===== src/rtl/l2cache_dirty_flush_ctrl_if.sv =====
// Writeback request channel from the flush walker to the L2 writeback unit.
interface l2cache_dirty_flush_ctrl_if #(
  parameter int addr_width = 4
);
  logic                  wb_valid;
  logic                  wb_ready;
  logic [addr_width-1:0] wb_set;
  logic [2:0]            wb_way;

  modport master (output wb_valid, output wb_set, output wb_way, input wb_ready);
  modport slave  (input wb_valid, input wb_set, input wb_way, output wb_ready);
endinterface


===== src/rtl/l2cache_dirty_flush_ctrl.sv =====
// Arbitrates the L2 dirty table between the pipeline and a flush walker that writes back dirty lines.
// Define L2_FLUSH_WBCNT_EN to add the flush_wb_cnt writeback counter output.
module l2cache_dirty_flush_ctrl #(
  parameter int addr_width = 4,
  parameter int way        = 8
) (
  input  logic                  clk,
  input  logic                  rst,
  input  logic [addr_width-1:0] pipe_addr,
  input  logic [addr_width-1:0] pipe_addrw,
  input  logic [2:0]            pipe_way,
  input  logic                  pipe_set1,
  input  logic                  pipe_set0,
  output logic                  pipe_grant,
  input  logic                  flush_req,
  output logic                  flush_busy,
  output logic                  flush_done,
  output logic [addr_width-1:0] dt_addr,
  output logic [addr_width-1:0] dt_addrw,
  output logic [2:0]            dt_way,
  output logic                  dt_set1,
  output logic                  dt_set0,
  input  logic                  dt_dirty,
  l2cache_dirty_flush_ctrl_if.master wb
`ifdef L2_FLUSH_WBCNT_EN
  ,
  output logic [addr_width+3:0] flush_wb_cnt
`endif
);

  typedef enum logic [2:0] {IDLE, RD, CHK, WB, CLR, DONE} state_t;

  localparam logic [2:0]            LAST_WAY = 3'(way - 1);
  localparam logic [addr_width-1:0] LAST_SET = '1;
  localparam logic [addr_width-1:0] SET_ONE  = addr_width'(1);

  state_t                state, state_nxt;
  logic [addr_width-1:0] set_q, set_nxt;
  logic [2:0]            way_q, way_nxt;
  logic                  step;
  logic                  last_entry;
  logic                  wb_fire;

  assign last_entry = (set_q == LAST_SET) && (way_q == LAST_WAY);
  assign wb_fire    = wb.wb_valid && wb.wb_ready;

  always_ff @(posedge clk) begin
    if (rst) begin
      state <= IDLE;
      set_q <= '0;
      way_q <= '0;
    end else begin
      state <= state_nxt;
      set_q <= set_nxt;
      way_q <= way_nxt;
    end
  end

  always_comb begin
    state_nxt = state;
    set_nxt   = set_q;
    way_nxt   = way_q;
    step      = 1'b0;
    case (state)
      IDLE: begin
        if (flush_req) begin
          state_nxt = RD;
          set_nxt   = '0;
          way_nxt   = '0;
        end
      end
      RD:      state_nxt = CHK;
      CHK:     if (dt_dirty) state_nxt = WB; else step = 1'b1;
      WB:      if (wb.wb_ready) state_nxt = CLR;
      CLR:     step = 1'b1;
      DONE:    state_nxt = IDLE;
      default: state_nxt = IDLE;
    endcase
    // Walk order: way is the fast index, set the slow one.
    if (step) begin
      if (last_entry) begin
        state_nxt = DONE;
      end else begin
        state_nxt = RD;
        if (way_q == LAST_WAY) begin
          way_nxt = '0;
          set_nxt = set_q + SET_ONE;
        end else begin
          way_nxt = way_q + 3'd1;
        end
      end
    end
  end

  always_comb begin
    pipe_grant  = (state == IDLE);
    flush_busy  = (state != IDLE);
    flush_done  = (state == DONE);
    wb.wb_valid = (state == WB);
    wb.wb_set   = set_q;
    wb.wb_way   = way_q;
    if (pipe_grant) begin
      dt_addr  = pipe_addr;
      dt_addrw = pipe_addrw;
      dt_way   = pipe_way;
      dt_set1  = pipe_set1;
      dt_set0  = pipe_set0;
    end else begin
      dt_addr  = set_q;
      dt_addrw = set_q;
      dt_way   = way_q;
      dt_set1  = 1'b0;
      dt_set0  = (state == CLR);
    end
  end

`ifdef L2_FLUSH_WBCNT_EN
  always_ff @(posedge clk) begin
    if (rst) begin
      flush_wb_cnt <= '0;
    end else if ((state == IDLE) && flush_req) begin
      flush_wb_cnt <= '0;
    end else if (wb_fire) begin
      flush_wb_cnt <= flush_wb_cnt + (addr_width+4)'(1);
    end
  end
`endif

endmodule


===== src/flat_wrapper.sv =====
// flat-port wrapper written by rule: the top's interface ports become plain ports
module l2cache_dirty_flush_ctrl_flat 
#(
  parameter int addr_width = 4,
  parameter int way        = 8
)
  (clk, rst, pipe_addr, pipe_addrw, pipe_way, pipe_set1, pipe_set0, pipe_grant, flush_req, flush_busy, flush_done, dt_addr, dt_addrw, dt_way, dt_set1, dt_set0, dt_dirty, wb_wb_valid, wb_wb_set, wb_wb_way, wb_wb_ready);
  l2cache_dirty_flush_ctrl_if #(.addr_width(addr_width)) wb_i ();
  input  logic clk;
  input  logic rst;
  input  logic [addr_width-1:0] pipe_addr;
  input  logic [addr_width-1:0] pipe_addrw;
  input  logic [2:0] pipe_way;
  input  logic pipe_set1;
  input  logic pipe_set0;
  output logic pipe_grant;
  input  logic flush_req;
  output logic flush_busy;
  output logic flush_done;
  output logic [addr_width-1:0] dt_addr;
  output logic [addr_width-1:0] dt_addrw;
  output logic [2:0] dt_way;
  output logic dt_set1;
  output logic dt_set0;
  input  logic dt_dirty;
  output wire logic [$bits(wb_i.wb_valid)-1:0] wb_wb_valid;
  output wire logic [$bits(wb_i.wb_set)-1:0] wb_wb_set;
  output wire logic [$bits(wb_i.wb_way)-1:0] wb_wb_way;
  input wire logic [$bits(wb_i.wb_ready)-1:0] wb_wb_ready;
  assign wb_wb_valid = wb_i.wb_valid;
  assign wb_wb_set = wb_i.wb_set;
  assign wb_wb_way = wb_i.wb_way;
  assign wb_i.wb_ready = wb_wb_ready;
  l2cache_dirty_flush_ctrl #(.addr_width(addr_width), .way(way)) u_core (.clk(clk), .rst(rst), .pipe_addr(pipe_addr), .pipe_addrw(pipe_addrw), .pipe_way(pipe_way), .pipe_set1(pipe_set1), .pipe_set0(pipe_set0), .pipe_grant(pipe_grant), .flush_req(flush_req), .flush_busy(flush_busy), .flush_done(flush_done), .dt_addr(dt_addr), .dt_addrw(dt_addrw), .dt_way(dt_way), .dt_set1(dt_set1), .dt_set0(dt_set0), .dt_dirty(dt_dirty), .wb(wb_i));
endmodule

===== config.mk =====
export PLATFORM = ihp-sg13g2
export DESIGN_NAME = l2cache_dirty_flush_ctrl_flat
export DESIGN_NICKNAME = d
export VERILOG_FILES = /design/src/rtl/l2cache_dirty_flush_ctrl_if.sv /design/src/rtl/l2cache_dirty_flush_ctrl.sv /design/src/flat_wrapper.sv
export SDC_FILE = /design/constraint.sdc
export NUM_CORES = 1
export LEC_CHECK = 0
export BUFFER_PORTS_ARGS = -buffer_cell sg13g2_buf_1
export CELL_PAD_IN_SITES_DETAIL_PLACEMENT = 0
export CELL_PAD_IN_SITES_GLOBAL_PLACEMENT = 1
export CORE_MARGIN = 20
export CORE_UTILIZATION = 30
export DETAILED_ROUTE_END_ITERATION = 8
export PLACE_DENSITY = 0.7
export SLEW_MARGIN = 30
export SYNTH_ARGS = -nofsm -noshare
export SYNTH_HDL_FRONTEND = slang
export SYNTH_SLANG_ARGS = --single-unit

===== constraint.sdc =====
create_clock -name clk -period 1.1 [get_ports clk]
set_input_delay 0.22 -clock clk [delete_from_list [all_inputs] [get_ports clk]]
set_output_delay 0.22 -clock clk [all_outputs]
set_load 0.01 [all_outputs]

===== ihp-sg13g2_excerpts/config.mk =====
# From ihp-sg13g2/config.mk (excerpt)
# A value set with ?= is a default, which the design's own settings replace.
export DONT_USE_CELLS += \
sg13g2_lgcp_1 \
sg13g2_sighold \
sg13g2_slgcp_1 \
sg13g2_dfrbp_2
export CORE_MARGIN ?= 17.5
export PLACE_DENSITY ?= 0.65
export MIN_ROUTING_LAYER    ?= Metal2
export MAX_ROUTING_LAYER    ?= Metal5

===== ihp-sg13g2_excerpts/tech.lef =====
# From ihp-sg13g2/lef/sg13g2_tech.lef (excerpt)
LAYER Metal2
  TYPE ROUTING ;
  DIRECTION VERTICAL ;
  PITCH 0.48 ;
  WIDTH 0.20 ;
END Metal2
LAYER Metal3
  TYPE ROUTING ;
  DIRECTION HORIZONTAL ;
  PITCH 0.42 ;
  WIDTH 0.20 ;
END Metal3
LAYER Metal4
  TYPE ROUTING ;
  DIRECTION VERTICAL ;
  PITCH 0.48 ;
  WIDTH 0.20 ;
END Metal4
LAYER Metal5
  TYPE ROUTING ;
  DIRECTION HORIZONTAL ;
  PITCH 0.42 ;
  WIDTH 0.20 ;
END Metal5
# From ihp-sg13g2/lef/sg13g2_stdcell.lef (excerpt)
SITE CoreSite
  CLASS CORE ;
  SIZE 0.48 BY 3.78 ;
END CoreSite

===== ihp-sg13g2_excerpts/setRC.tcl =====
# From ihp-sg13g2/setRC.tcl (excerpt)
# Resistance in kohm and capacitance in pF, per um of wire. Final timing uses extracted values instead.
set_layer_rc -layer Metal2 -resistance 2.53519E-03 -capacitance 1.69121E-04
set_layer_rc -layer Metal3 -resistance 1.54329E-03 -capacitance 1.82832E-04
set_layer_rc -layer Metal4 -resistance 6.31424E-04 -capacitance 1.66454E-04
set_layer_rc -layer Metal5 -resistance 6.84051E-04 -capacitance 8.57431E-05
set_wire_rc -signal -resistance 2.07259E-03 -capacitance 1.73072E-04
set_wire_rc -clock -resistance 2.48603E-03 -capacitance 1.44812E-04

===== ihp-sg13g2_excerpts/cells.lib =====
/* Excerpt of the cell library that the flow read, with its values unchanged. It holds, for a
   selection of cell families, the type with the most total area after synthesis of run 1. Some
   cells of the worst setup path after layout of run 1 are included. Delay tables are given for some
   arcs of that path, cut to the rows and columns near its slews and loads. Where several tables fit
   an arc's edges, the slowest sets its delay; tables that set no delay on this path are left out.
   The other tables are samples, cut to their first index points. Other cells, attributes and tables
   are omitted. */
/* ihp-sg13g2/lib/sg13g2_stdcell_typ_1p20V_25C.lib */
library (sg13g2_stdcell_typ_1p20V_25C) {
  delay_model : table_lookup;
  capacitive_load_unit (1,pf);
  leakage_power_unit : "1pW";
  time_unit : "1ns";
  voltage_unit : "1V";
  nom_temperature : 25;
  nom_voltage : 1.2;
  operating_conditions (sg13g2_stdcell_typ_1p20V_25C) {
    process : 1;
    temperature : 25;
    voltage : 1.2;
  }
  lu_table_template (TIMING_DELAY_7x7ds1) {
    variable_1 : input_net_transition;
    variable_2 : total_output_net_capacitance;
  }
  power_lut_template (passive_POWER_7x1ds1) {
    variable_1 : input_transition_time;
  }
  cell (sg13g2_a21oi_1) {
    area : 9.072;
    cell_leakage_power : 114.477;
    pin (Y) {
      direction : "output";
      function : "!((A1*A2)+B1)";
    }
    pin (A1) {
      direction : "input";
      capacitance : 0.00301392;
      rise_capacitance : 0.00298592;
      fall_capacitance : 0.00304192;
    }
    pin (A2) {
      direction : "input";
      capacitance : 0.00304949;
      rise_capacitance : 0.00309582;
      fall_capacitance : 0.00300316;
    }
    pin (B1) {
      direction : "input";
      capacitance : 0.00287829;
      rise_capacitance : 0.0029488;
      fall_capacitance : 0.00280779;
    }
  }
  cell (sg13g2_buf_2) {
    area : 9.072;
    pin (X) {
      direction : "output";
      function : "A";
      timing () {
        related_pin : "A";
        timing_sense : positive_unate;
        timing_type : combinational;
        cell_rise (TIMING_DELAY_7x7ds1) {
          index_1 ("0.0966, 0.174");
          index_2 ("0.001, 0.0468");
          values ( \
            "0.0935084, 0.164723", \
            "0.117733, 0.190429" \
          );
        }
        cell_fall (TIMING_DELAY_7x7ds1) {
          index_1 ("0.0186, 0.0966");
          index_2 ("0.001, 0.0468, 0.078");
          values ( \
            "0.0610477, 0.122568, 0.157706", \
            "0.0973287, 0.160149, 0.195372" \
          );
        }
      }
    }
    pin (A) {
      direction : "input";
      capacitance : 0.00261926;
      rise_capacitance : 0.002663;
      fall_capacitance : 0.00257552;
    }
  }
  cell (sg13g2_buf_8) {
    area : 23.5872;
    pin (X) {
      direction : "output";
      function : "A";
      timing () {
        related_pin : "A";
        timing_sense : positive_unate;
        timing_type : combinational;
        cell_rise (TIMING_DELAY_7x7ds1) {
          index_1 ("0.0186, 0.0966");
          index_2 ("0.001, 0.1872");
          values ( \
            "0.0558704, 0.128711", \
            "0.0936785, 0.167695" \
          );
        }
      }
    }
    pin (A) {
      direction : "input";
      capacitance : 0.00856578;
      rise_capacitance : 0.00870885;
      fall_capacitance : 0.00842272;
    }
  }
  cell (sg13g2_dfrbpq_1) {
    area : 48.9888;
    cell_leakage_power : 510.516;
    pin (Q) {
      direction : "output";
      function : "IQ";
    }
    pin (CLK) {
      direction : "input";
      capacitance : 0.00276968;
      rise_capacitance : 0.00296935;
      fall_capacitance : 0.00253673;
      internal_power () {
        rise_power (passive_POWER_7x1ds1) {
          index_1 ("0.0186, 0.0966");
          values ( \
            "0.0110468, 0.0106605" \
          );
        }
      }
    }
    pin (D) {
      direction : "input";
      capacitance : 0.00141962;
      rise_capacitance : 0.00140953;
      fall_capacitance : 0.00142972;
    }
    pin (RESET_B) {
      direction : "input";
      capacitance : 0.00508666;
      rise_capacitance : 0.00509659;
      fall_capacitance : 0.00507838;
    }
    ff (IQ,IQN) {
      clear : "RESET_B'";
      clocked_on : "CLK";
      next_state : "D";
    }
  }
  cell (sg13g2_dfrbpq_2) {
    area : 50.8032;
    pin (Q) {
      direction : "output";
      function : "IQ";
      timing () {
        related_pin : "CLK";
        timing_sense : non_unate;
        timing_type : rising_edge;
        cell_fall (TIMING_DELAY_7x7ds1) {
          index_1 ("0.0186, 0.0966, 0.174");
          index_2 ("0.001, 0.0468");
          values ( \
            "0.166796, 0.229169", \
            "0.204373, 0.266674", \
            "0.229688, 0.291984" \
          );
        }
      }
    }
    pin (CLK) {
      direction : "input";
      capacitance : 0.00277906;
      rise_capacitance : 0.00297907;
      fall_capacitance : 0.00254571;
    }
    pin (D) {
      direction : "input";
      capacitance : 0.00142328;
      rise_capacitance : 0.00141333;
      fall_capacitance : 0.00143324;
    }
    pin (RESET_B) {
      direction : "input";
      capacitance : 0.00513072;
      rise_capacitance : 0.00514108;
      fall_capacitance : 0.00512209;
    }
    ff (IQ,IQN) {
      clear : "RESET_B'";
      clocked_on : "CLK";
      next_state : "D";
    }
  }
  cell (sg13g2_mux2_1) {
    area : 18.144;
    cell_leakage_power : 246.339;
    pin (X) {
      direction : "output";
      function : "(!S*A0)+(S*A1)";
      timing () {
        related_pin : "S";
        timing_sense : negative_unate;
        timing_type : combinational;
        when : "(A0 * !A1)";
        cell_fall (TIMING_DELAY_7x7ds1) {
          index_1 ("0.0186, 0.0966");
          index_2 ("0.001, 0.0234, 0.039");
          values ( \
            "0.138607, 0.204684, 0.240811", \
            "0.171992, 0.237997, 0.274246" \
          );
        }
      }
    }
    pin (A0) {
      direction : "input";
      capacitance : 0.00278055;
      rise_capacitance : 0.00282301;
      fall_capacitance : 0.00273808;
    }
    pin (A1) {
      direction : "input";
      capacitance : 0.00288461;
      rise_capacitance : 0.0029269;
      fall_capacitance : 0.00284232;
    }
    pin (S) {
      direction : "input";
      capacitance : 0.00505031;
      rise_capacitance : 0.00509659;
      fall_capacitance : 0.00500403;
    }
  }
  cell (sg13g2_nand2_1) {
    area : 7.2576;
    cell_leakage_power : 81.2456;
    pin (Y) {
      direction : "output";
      function : "!(A*B)";
    }
    pin (A) {
      direction : "input";
      capacitance : 0.00288593;
      rise_capacitance : 0.00292764;
      fall_capacitance : 0.00284422;
    }
    pin (B) {
      direction : "input";
      capacitance : 0.00297812;
      rise_capacitance : 0.00309603;
      fall_capacitance : 0.0028602;
    }
  }
  cell (sg13g2_nor3_2) {
    area : 16.3296;
    pin (Y) {
      direction : "output";
      function : "!(A+B+C)";
      timing () {
        related_pin : "B";
        timing_sense : negative_unate;
        timing_type : combinational;
        cell_rise (TIMING_DELAY_7x7ds1) {
          index_1 ("0.0186, 0.0966");
          index_2 ("0.001, 0.0468, 0.078");
          values ( \
            "0.0646975, 0.269395, 0.406645", \
            "0.0892436, 0.298488, 0.43628" \
          );
        }
      }
    }
    pin (A) {
      direction : "input";
      capacitance : 0.00575969;
      rise_capacitance : 0.00569391;
      fall_capacitance : 0.00582547;
    }
    pin (B) {
      direction : "input";
      capacitance : 0.0057518;
      rise_capacitance : 0.00575015;
      fall_capacitance : 0.00575344;
    }
    pin (C) {
      direction : "input";
      capacitance : 0.00557185;
      rise_capacitance : 0.00574315;
      fall_capacitance : 0.00540054;
    }
  }
}

Word-level counts from Yosys, hierarchy flattened --
Index checks and enable logic that the tools add are counted.
Storage, ports and cells: input port bits 18, output and inout bits 24, register bits 10, logic and storage cells 43
Cells by class: multiplexer cells 23, reduce and logical (&&, ||, !) cells 4, $add $sub $neg 2, eq/ne operators 11
Operators by type and width (count):
- $mux W3 | 11
- $mux W4 | 7
- $pmux W3 S5 | 1
- $eq A3 B3 Y1 const B | 3
- $eq A3 B2 Y1 const B | 2
- $ne A3 B1 Y1 const B | 2
- $add A4 B1 Y4 const B | 1
- $eq A4 B4 Y1 const B | 1
- $reduce_and A4 Y1 | 1
- $add A3 B1 Y3 const B | 1
- $eq A3 B1 Y1 const B | 1
- $logic_not A3 Y1 | 1
- $mux W1 | 3
- $ne A3 B2 Y1 const B | 1
- $reduce_bool A3 Y1 | 1
- $ne A2 B1 Y1 const B | 1
- $pmux W1 S2 | 1
- $logic_and A1 B1 Y1 | 1

Longest topological paths before layout --
Gate-level depths: netlist of run 1.
word-level depth 5, depth in mapped cells 7, gate-level depth less buffers 5

Least setup slack after synthesis of run 1 --
No wires, ideal clock.
path kind register -> output, start point reg u_core.state[0], end point out dt_way[0], arrival 0.787 ns, cell stages (with the launch flop) 6, slack 0.093 ns, cells stage by stage dfrbpq_1 buf_8 nor3_2 buf_8 buf_2 mux2_1
On the way: longest elaborated chain between the ends 2
Ends and longest elaborated chain:
- start, declared | line l2cache_dirty_flush_ctrl.sv:37 | state_t state, state_nxt;
- start signal, assigned | line l2cache_dirty_flush_ctrl.sv:53 | state <= state_nxt;
- $logic_not A3 Y1 | line l2cache_dirty_flush_ctrl.sv:96 | pipe_grant = (state == IDLE);
- net pipe_grant | line flat_wrapper.sv:16 | output logic pipe_grant;
- $mux W3 | line l2cache_dirty_flush_ctrl.sv:102 | if (pipe_grant) begin
- end, declared | line flat_wrapper.sv:22 | output logic [2:0] dt_way;
The timed path passes the listed nets, and every way through them passes these cells.

Worst setup path in the final report of run 1 --
start point reg u_core.state[0], end point out dt_way[0]
On the way: longest elaborated chain between the ends 2
Ends and longest elaborated chain (line):
- $logic_not A3 Y1 | l2cache_dirty_flush_ctrl.sv:96
- $mux W3 | l2cache_dirty_flush_ctrl.sv:102
No other way between the ends.

Cells and area after synthesis of run 1, for the excerpt's cell types --
Instances and area:
- dfrbpq_1 | count 10, area of all instances 489.9 um2
- mux2_1 | count 9, area of all instances 163.3 um2
- a21oi_1 | count 10, area of all instances 90.7 um2
- nand2_1 | count 8, area of all instances 58.1 um2
- buf_8 | count 2, area of all instances 47.2 um2
- nor3_2 | count 1, area of all instances 16.3 um2
- buf_2 | count 1, area of all instances 9.1 um2
- types not in the excerpt (22) | count 54, area of all instances 533.4 um2
- total | count 95, area of all instances 1407.9 um2

Worst setup path after layout of run 1, arc by arc --
Extracted parasitics: loads include the wires, and delays are computed at the effective capacitance, not at the whole load.
Start of the path: path kind register -> output, clock arrival at the launching flip-flop 0.1636 ns
Arc by arc:
- dfrbpq_2 | arc CLK to Q, transitions rise to fall, wire delay to the input 0.0000 ns, input transition 0.0660 ns, fanout 3, load capacitance 0.0182 pF, arc delay 0.2129 ns
- nor3_2 | arc B to Y, transitions fall to rise, wire delay to the input 0.0004 ns, input transition 0.0407 ns, fanout 3, load capacitance 0.0142 pF, arc delay 0.1309 ns
- buf_2 | arc A to X, transitions rise to rise, wire delay to the input 0.0001 ns, input transition 0.1219 ns, fanout 2, load capacitance 0.0145 pF, arc delay 0.1225 ns
- buf_8 | arc A to X, transitions rise to rise, wire delay to the input 0.0002 ns, input transition 0.0434 ns, fanout 8, load capacitance 0.0343 pF, arc delay 0.0808 ns
- mux2_1 | arc S to X, transitions rise to fall, wire delay to the input 0.0004 ns, input transition 0.0305 ns, fanout 1, load capacitance 0.0033 pF, arc delay 0.1505 ns
- buf_2 | arc A to X, transitions fall to fall, wire delay to the input 0.0000 ns, input transition 0.0373 ns, fanout 1, load capacitance 0.0153 pF, arc delay 0.0890 ns
End of the path: arrival 0.9516 ns, data required time 0.8800 ns, slack -0.0716 ns

==> results of run 1 <==
-- synth_stat cells --
master,number,share of area
xnor2_1,1,0.010
o21ai_1,4,0.026
dfrbpq_1,10,0.35
a221oi_1,3,0.031
nor3_1,4,0.026
inv_2,1,0.0052
inv_1,6,0.023
buf_1,2,0.010
nand2b_1,5,0.032
tiehi,1,0.0052
nor4_1,2,0.015
a22oi_1,1,0.0077
nand2_2,1,0.0077
nand2_1,8,0.041
nor2_1,3,0.015
buf_2,1,0.0064
nand3b_1,3,0.027
and4_1,1,0.010
a21oi_1,10,0.064
nand4_1,3,0.023
nor2b_1,5,0.032
nor3_2,1,0.012
a21oi_2,2,0.021
mux2_1,9,0.12
nor2_2,1,0.0077
buf_8,2,0.034
and2_1,1,0.0064
a21o_1,2,0.018
and3_1,2,0.018
-- cell type report --
cell class / count / share of cell area
Multi-Input combinational cell: 72 / 0.4101
Timing Repair Buffer: 64 / 0.2673
Sequential cell: 10 / 0.2516
Tie cell: 10 / 0.03687
Inverter: 7 / 0.02028
Clock buffer: 3 / 0.01382
-- sequential cells by signal, indices dropped and copies added (netlist names) --
register,count
u_core.state,3
u_core.wb.wb_set,4
u_core.wb.wb_way,3
-- through the flow --
step | setup slack, ns | setup TNS, ns | power [mW]
3_5_place_dp | 0.04991 | 0 | 0.6784
3_3_place_gp | 0.06979 | 0 | 0.6771
6_report | -0.07156 | -0.6019 | 0.8457
5_1_grt | -0.1446 | -1.889 | 0.8851
4_1_cts | -0.04274 | -0.3380 | 0.8423
2_1_floorplan | 0.09289 | 0 | 0.6255
-- cells by family after synthesis --
logic type	synth area share
muxes	0.1160
xor gates and xnor gates	0.01031
other	0.005155
and+or+nand+nor	0.2745
DFF	0.3479
AOI/OAI and AO/OA	0.1675
buffers and inverters	0.07861
-- per-layer routing --
metal,GRT usage,vias up,part of all wire
Metal5,0,-,0
Metal3,0.06302,21,0.43
Metal1,-,475,-
Metal4,0,0,0.024
Metal2,0.1181,382,0.54
-- power by group through the flow --
stage / sequential [mW] / clock, mW / combinational, mW
6_report: 0.501 / 0.139 / 0.206
5_1_grt: 0.500 / 0.160 / 0.225
4_1_cts: 0.501 / 0.140 / 0.201
3_5_place_dp: 0.509 / 0 / 0.169
3_3_place_gp: 0.509 / 0 / 0.168
2_1_floorplan: 0.509 / 0 / 0.116
-- worst paths after layout --
path / to / slack, ns / depth (start not counted) / from
setup / recovery: dt_way[0] / -0.07 / 5 / u_core.state[0]$_SDFFE_PP0P_
hold / removal: u_core.wb.wb_way[0]$_SDFF_PP0_ / 0.22 / 2 / rst
setup reg to reg: u_core.wb.wb_set[1]$_SDFF_PP0_ / 0.03 / 8 / u_core.state[0]$_SDFFE_PP0P_
hold reg to reg: u_core.wb.wb_way[0]$_SDFF_PP0_ / 0.38 / 2 / u_core.state[2]$_SDFFE_PP0P_
-- repair_timing --
| item | CTS | global route |
|---|---|---|
| endpoints found under the setup margin | 14 | 22 |
| gates cloned | 0 | 0 |
| gates resized for setup | 19 | 8 |
| pin swaps | 1 | 4 |
| setup buffers | 5 | 4 |
==> flow_metrics.env, run 1 <==
export IMPL_drive_above_1_share=0.1928
export IMPL_fanout_violations=0
export IMPL_layout_nets=186
export IMPL_fill_cells=283
export IMPL_finalHoldViolations=0
export IMPL_ir_worst_vdd_v=0.002799
export IMPL_multiInputGateArea_um2=807.4
export IMPL_fin_crit_ns=1.172
export IMPL_p_int_uw=660.5
export IMPL_path_clk_slew_ns=0.07
export IMPL_crit_fanout=8
export IMPL_h_tree_depth=1
export IMPL_gp_congestion=0.5590
export IMPL_overflow=0
export IMPL_via_per_inst=5.289
export IMPL_die_y_um=108.5
export IMPL_crit_top_cell="buf_2"
export IMPL_dr_wl_metal3_um=1634
export IMPL_die_x_um=108.5
export IMPL_worst_slack_ns=-0.07156
export IMPL_yosys_warnings=1
export IMPL_slew_headroom=0.9305
export IMPL_postCtsHoldBufs=0
export IMPL_ff_latch_area_um2=495.3
export IMPL_p_leak_nw=156.5
export IMPL_clockBufferDepth=2
export IMPL_grt_pass1_vias=881
export IMPL_final_area_um2=1969
export IMPL_post_drt_wl_per_cell_um=22.68
export IMPL_dpl_instance_area_um2=1818
export IMPL_cap_violations=0
export IMPL_cts_root_buf="buf_2"
export IMPL_drt_metal2_wl_um=2042
export IMPL_yosys_register_bits=10
export IMPL_fin_crit_sh=1.065
export IMPL_detailed_place_hpwl_um=3063
export IMPL_nWellTaps=0
export IMPL_syn_to_final_growth_pct=39.82
export IMPL_crit_type="flip-flop to primary output"
export IMPL_cp_num_buf_inv=3
export IMPL_combPwrFrac=0.243
export IMPL_worst_setup_path_end_kind="primary output"
export IMPL_hp_class="input pin to flip-flop"
export IMPL_path_cells="nor3_2, buf_2, buf_8, mux2_1, buf_2"
export IMPL_die_area_um2=11770
export IMPL_n_antenna_cell=0
export IMPL_rsz0062_at_grt="true"
export IMPL_critPathArrivalTime_ns=0.95
export IMPL_final_util=0.4495
export IMPL_cts_sinks=10
export IMPL_crit_slowest_cell="dfrbpq_2"
export IMPL_cts_tree="done"
export IMPL_p_clk_frac=0.164
export IMPL_slowest_delay_ns=0.21
export IMPL_io_pins=42
export IMPL_p_switching_uw=185.0
export IMPL_track_usage=0.04343
export IMPL_synthCells=95
export IMPL_grt_pass1_wl_um=5796
export IMPL_initial_utilization=0.3215
export IMPL_row_count=17
export IMPL_p_seq_frac=0.593
export IMPL_synth_cell_types=29
export IMPL_drt_pass1_iterations=6
export IMPL_numCtsBuffers=3
export IMPL_dr_wl_metal4_um=89
export IMPL_swShare=0.2188
export IMPL_finalSetupViolations=11
export IMPL_critPathTopFamily="buffers and inverters"
export IMPL_cellPowerDensity_nw_per_um2=429.6
export IMPL_clock_latency_ns=0.16
export IMPL_drv_slew=0
export IMPL_routed_wl_um=3765
export IMPL_grt_max_degree=9
export IMPL_startpoint_type="flip-flop"
export IMPL_port_buffers=41
export IMPL_timing_fmax_ghz=0.8536
export IMPL_core_area_um2=4380
export IMPL_instances_no_fill=166
export IMPL_drt_iter0_drc=38
export IMPL_fin_worst_skew_ns=0.002106
export IMPL_ant_nets=0
export IMPL_dp_cells=156
export IMPL_syn_area_per_cell_um2=14.82
export IMPL_worst_slew_pin_slew_ns=0.1742
export IMPL_synth_area_um2=1408
export IMPL_hold_ws_ns=0.2244
export IMPL_mostFrequentLayoutCell="buf_1"
export IMPL_cp_required_ns=0.88
export IMPL_via_count=878
export IMPL_antenna_found_initial=0
export IMPL_final_cell_mix="buf_1, buf_2, a21oi_1, tiehi, mux2_1"
export IMPL_yosysSeqAreaShare=0.3479
export IMPL_failed_checks="setup timing"
export IMPL_drc=0
export IMPL_status="finished with violations"
Note: power is estimated with default switching activity, not from simulation.
==> inputs of run 2 (changes only) <==
--- a/config.mk
+++ b/config.mk
@@ -11,6 +11,7 @@
 export CORE_MARGIN = 20
 export CORE_UTILIZATION = 30
 export DETAILED_ROUTE_END_ITERATION = 8
+export GPL_TIMING_DRIVEN = 0
 export PLACE_DENSITY = 0.7
 export SLEW_MARGIN = 30
 export SYNTH_ARGS = -nofsm -noshare
==> run 2 against run 1 <==
Compared with the run above: global-route usage grew 0.45 points; largest cell class unchanged; critical path type unchanged; the flow still finishes with violations (setup timing); register-to-register slack worse by 0.04 ns; die area did not move.
==> flow_metrics.env, run 2 (synthesis results as in run 1) <==
export IMPL_critPathArrivalTime_ns=1.02
export IMPL_worst_slack_ns=-0.1405
export IMPL_hp_class="input pin to flip-flop"
export IMPL_initial_utilization=0.3215
export IMPL_die_y_um=108.5
export IMPL_cts_root_buf="buf_2"
export IMPL_drt_pass1_iterations=4
export IMPL_worst_setup_path_end_kind="primary output"
export IMPL_tns_ns=-1.558
export IMPL_dr_wl_metal4_um=85
export IMPL_largest_reg_flops=4
export IMPL_finalSetupViolations=15
export IMPL_fin_crit_sh=1.128
export IMPL_dp_slack_ns=-0.5694
export IMPL_crit_slowest_cell="dfrbpq_2"
export IMPL_dp_cells=151
export IMPL_rsz0062_at_grt="true"
export IMPL_worst_slew_pin_slew_ns=0.1725
export IMPL_fanout_violations=0
export IMPL_numCtsBuffers=3
export IMPL_final_cell_mix="buf_1, buf_2, tiehi"
export IMPL_routed_wl_um=4033
export IMPL_n_antenna_cell=0
export IMPL_cp_num_buf_inv=5
export IMPL_grt_pass1_vias=885
export IMPL_gp_congestion=0.5618
export IMPL_top_layer="Metal4"
export IMPL_cellPowerDensity_nw_per_um2=420.8
export IMPL_drt_iter0_drc=38
export IMPL_clock_latency_ns=0.17
export IMPL_syn_to_final_growth_pct=56.44
export IMPL_io_pins=42
export IMPL_path_cells="nor3_2, buf_8, buf_16, buf_16, buf_16, mux2_1, buf_2"
export IMPL_critPathTopFamily="buffers and inverters"
export IMPL_crit_path_start="u_core.state[2]$_SDFFE_PP0P_"
export IMPL_grt_max_degree=9
export IMPL_grt_pass1_wl_um=6199
export IMPL_dpl_instance_area_um2=1814
export IMPL_drc=0
export IMPL_detailed_place_hpwl_um=3028
export IMPL_row_count=17
export IMPL_startpoint_type="flip-flop"
export IMPL_ant_nets=0
export IMPL_timing_fmax_ghz=0.8062
export IMPL_cap_violations=0
export IMPL_core_area_um2=4380
export IMPL_cts_tree="done"
export IMPL_r2r_start="u_core.state[0]$_SDFFE_PP0P_"
export IMPL_instances_no_fill=170
export IMPL_status="finished with violations"
export IMPL_path_clk_slew_ns=0.06
export IMPL_cts_sinks=10
export IMPL_failed_checks="setup timing"
export IMPL_ir_worst_vdd_v=0.002307
export IMPL_drive_above_1_share=0.2824
export IMPL_p_leak_nw=146.8
export IMPL_via_count=885
export IMPL_die_x_um=108.5
export IMPL_fin_crit_ns=1.240
export IMPL_crit_top_cell="buf_16"
export IMPL_drt_metal2_wl_um=2293
export IMPL_antenna_found_initial=0
export IMPL_cp_required_ns=0.88
export IMPL_dr_wl_metal3_um=1655
export IMPL_final_util=0.5029
export IMPL_die_area_um2=11770
export IMPL_overflow=0
export IMPL_slowest_delay_ns=0.20
export IMPL_post_drt_wl_per_cell_um=23.72
export IMPL_layout_nets=190
export IMPL_clockBufferDepth=2
export IMPL_drv_slew=0
export IMPL_hp_start="rst"
export IMPL_finalHoldViolations=0
export IMPL_fin_worst_skew_ns=0.001798
export IMPL_mostFrequentLayoutCell="buf_1"
export IMPL_port_buffers=40
export IMPL_crit_fanout=7
export IMPL_crit_type="flip-flop to primary output"
export IMPL_via_per_inst=5.206
export IMPL_slew_headroom=0.9312
export IMPL_h_tree_depth=1
export IMPL_nWellTaps=0
export IMPL_track_usage=0.04792
export IMPL_final_area_um2=2203
[run 2: area by class of cell]
class / instances / area, um^2
Fill cell: 273 / 2177
Multi-Input combinational cell: 72 / 832.8
Timing Repair Buffer: 64 / 645.9
Sequential cell: 10 / 495.3
Buffer: 4 / 83.46
Tie cell: 10 / 72.58
Inverter: 7 / 45.36
Clock buffer: 3 / 27.22
[run 2: metal layers]
metal	GRT usage	vias up
Metal5	0	-
Metal4	0.002023	0
Metal3	0.06601	14
Metal2	0.1331	383
Metal1	-	488
[run 2: timing repair]
action	in CTS	in global routing
hold buffers	0	0
pin swaps	3	7
gates resized for setup	36	16
setup buffers	12	6
endpoints found under the setup margin	24	24
[run 2: through the flow]
| stage | hold WS [ns] | power, mW |
|---|---|---|
| floorplan | 0.3279 | 0.6255 |
| global placement | 0.3383 | 0.6831 |
| detailed placement | 0.3388 | 0.6937 |
| CTS | 0.1965 | 0.9234 |
| global route | 0.1965 | 0.9684 |
| finish | 0.2142 | 0.9270 |
[run 2: path summary, 6_finish.rpt]
path                            slack [ns]                        endpoint  depth (start not counted)
worst max-delay path                 -0.14                       dt_way[1]                          7
worst min-delay path                  0.21  u_core.wb.wb_way[2]$_SDFF_PP0_                          2
worst max register to register       -0.01    u_core.state[2]$_SDFFE_PP0P_                          8
worst min register to register        0.35  u_core.wb.wb_way[2]$_SDFF_PP0_                          2
[run 2: power by group]
| part | switching, mW | internal, mW | total [mW] |
|---|---|---|---|
| sequential | 0.00368 | 0.498 | 0.501 |
| clock | 0.0847 | 0.0546 | 0.139 |
| combinational | 0.115 | 0.171 | 0.286 |
==> inputs of run 3 (changes only) <==
--- a/config.mk
+++ b/config.mk
@@ -6,7 +6,7 @@
 export NUM_CORES = 1
 export LEC_CHECK = 0
 export BUFFER_PORTS_ARGS = -buffer_cell sg13g2_buf_1
-export CELL_PAD_IN_SITES_DETAIL_PLACEMENT = 0
+export CELL_PAD_IN_SITES_DETAIL_PLACEMENT = 1
 export CELL_PAD_IN_SITES_GLOBAL_PLACEMENT = 1
 export CORE_MARGIN = 20
 export CORE_UTILIZATION = 30
==> constraint.sdc (replaced) <==
create_clock -name clk -period 1.1 [get_ports clk]
set_input_delay 0.055 -clock clk [delete_from_list [all_inputs] [get_ports clk]]
set_output_delay 0.055 -clock clk [all_outputs]
set_load 0.01 [all_outputs]
==> run 3 against run 2 <==
Compared with the run above: the run now ends clean; hold slack worse by 0.16 ns; clock skew is 0.0042 ns higher; first-iteration DRC count is 79% higher; die area stayed put; wire length is 4.3% higher; critical path type unchanged; critical endpoint is now dt_way[0]; largest power group unchanged; highest routed layer unchanged.
==> flow_metrics.env, run 3 (synthesis results as in run 1) <==
export IMPL_cp_required_ns=1.04
export IMPL_final_cell_mix="buf_1, buf_2, a21oi_1, tiehi, mux2_1"
export IMPL_startpoint_type="flip-flop"
export IMPL_rsz0062_at_grt="true"
export IMPL_p_leak_nw=137.1
export IMPL_hold_ws_ns=0.05114
export IMPL_layout_nets=190
export IMPL_slowest_delay_ns=0.22
export IMPL_final_area_um2=2077
export IMPL_crit_fanout=8
export IMPL_worst_slack_ns=0.06093
export IMPL_cap_violations=0
export IMPL_syn_to_final_growth_pct=47.55
export IMPL_grt_max_degree=9
export IMPL_path_cells="nor3_2, buf_8, buf_16, buf_16, mux2_1, buf_2"
export IMPL_die_x_um=108.5
export IMPL_ff_latch_area_um2=497.1
export IMPL_path_clk_slew_ns=0.07
export IMPL_numCtsBuffers=3
export IMPL_ant_nets=0
export IMPL_cts_tree="done"
export IMPL_mostFrequentLayoutCell="buf_1"
export IMPL_initial_utilization=0.3215
export IMPL_detailed_place_hpwl_um=3336
export IMPL_crit_type="flip-flop to primary output"
export IMPL_drt_iter0_drc=68
export IMPL_clock_latency_ns=0.17
export IMPL_worst_setup_path_end_kind="primary output"
export IMPL_crit_slowest_cell="dfrbpq_2"
export IMPL_busiest_layer="Metal2"
export IMPL_grt_use_metal2=0.1416
export IMPL_routed_wl_um=4207
export IMPL_grt_pass1_vias=909
export IMPL_antenna_found_initial=0
export IMPL_dpl_instance_area_um2=1814
export IMPL_slew_headroom=0.9311
export IMPL_cp_num_buf_inv=4
export IMPL_port_buffers=40
export IMPL_timing_fmax_ghz=0.9624
export IMPL_nWellTaps=0
export IMPL_core_area_um2=4380
export IMPL_die_area_um2=11770
export IMPL_dp_slack_ns=-0.4076
export IMPL_hp_class="input pin to flip-flop"
export IMPL_drt_pass1_iterations=5
export IMPL_fin_crit_ns=1.039
export IMPL_worst_slew_pin_slew_ns=0.1728
export IMPL_track_usage=0.04973
export IMPL_cts_sinks=10
export IMPL_fanout_violations=0
export IMPL_fill_cells=337
export IMPL_io_pins=42
export IMPL_metal3_usage=0.06750
export IMPL_gp_congestion=0.5618
export IMPL_largest_reg_flops=4
export IMPL_drc=0
export IMPL_total_power_uw=881.6
export IMPL_ir_worst_vdd_v=0.002370
export IMPL_critPathArrivalTime_ns=0.98
export IMPL_critPathTopFamily="buffers and inverters"
export IMPL_overflow=0
export IMPL_tns_ns=0
export IMPL_finalSetupViolations=0
export IMPL_post_drt_wl_per_cell_um=24.75
export IMPL_via_count=864
export IMPL_finalHoldViolations=0
export IMPL_drive_above_1_share=0.1882
export IMPL_status="complete, no violations"
export IMPL_via_per_inst=5.082
export IMPL_grt_pass1_wl_um=6480
export IMPL_cellPowerDensity_nw_per_um2=424.4
export IMPL_cts_root_buf="buf_2"
export IMPL_n_antenna_cell=0
export IMPL_fin_crit_sh=0.9446
export IMPL_drv_slew=0
export IMPL_h_tree_depth=1
export IMPL_fin_worst_skew_ns=0.005949
export IMPL_crit_top_cell="buf_16"
export IMPL_row_count=17
export IMPL_die_y_um=108.5
export IMPL_multiInputGateArea_um2=803.8
export IMPL_clockBufferDepth=2
export IMPL_use_metal4=0
==> run 3: area by class of cell <==
| cell class | count | area share |
|---|---|---|
| Tie cell | 10 | 0.03493 |
| Clock buffer | 3 | 0.01310 |
| Timing Repair Buffer | 64 | 0.2646 |
| Multi-Input combinational cell | 72 | 0.3869 |
| Sequential cell | 10 | 0.2393 |
| Inverter | 7 | 0.02096 |
| Buffer | 4 | 0.04017 |
==> run 3: report_power, final <==
group | internal (mW) | total [mW] | switching (mW)
combinational | 0.134 | 0.239 | 0.105
sequential | 0.497 | 0.501 | 0.00401
clock | 0.0547 | 0.141 | 0.0861
==> run 3: layer usage <==
| layer | up-vias | wire length, um |
|---|---|---|
| Metal4 | 0 | 47 |
| Metal3 | 9 | 1673 |
| Metal2 | 372 | 2486 |
| Metal5 | - | 0 |
| Metal1 | 483 | - |
==> run 3: path summary, 6_finish.rpt <==
check / start / endpoint / slack, ns / cells after the start
hold / removal: rst / u_core.wb.wb_way[1]$_SDFF_PP0_ / 0.05 / 2
setup reg to reg: u_core.state[2]$_SDFFE_PP0P_ / u_core.wb.wb_set[2]$_SDFF_PP0_ / 0.07 / 7
setup / recovery: u_core.state[2]$_SDFFE_PP0P_ / dt_way[0] / 0.06 / 6
hold reg to reg: u_core.wb.wb_way[2]$_SDFF_PP0_ / u_core.wb.wb_way[2]$_SDFF_PP0_ / 0.37 / 2
==> run 3: worst reg2reg max path, delay by kind of cell (launching register included) <==
family	cells	stage delay, ns
and+or+nand+nor	3	0.33
DFF	1	0.23
buffers and inverters	2	0.22
AOI/OAI and AO/OA	2	0.14
==> run 3: per-stage QoR <==
| step | utilization | cells |
|---|---|---|
| 6_report | 0.4743 | 170 |
| 5_1_grt | 0.4743 | 170 |
| 4_1_cts | 0.4685 | 164 |
| 3_5_place_dp | 0.4143 | 151 |
| 3_3_place_gp | 0.4027 | 144 |
| 2_1_floorplan | - | 104 |
==> run 3: repair_timing <==
action | in CTS | in global routing
hold buffers | 0 | 0
pin swaps | 4 | 4
gates resized for setup | 24 | 10
endpoints found under the setup margin | 22 | 20
setup buffers | 11 | 8
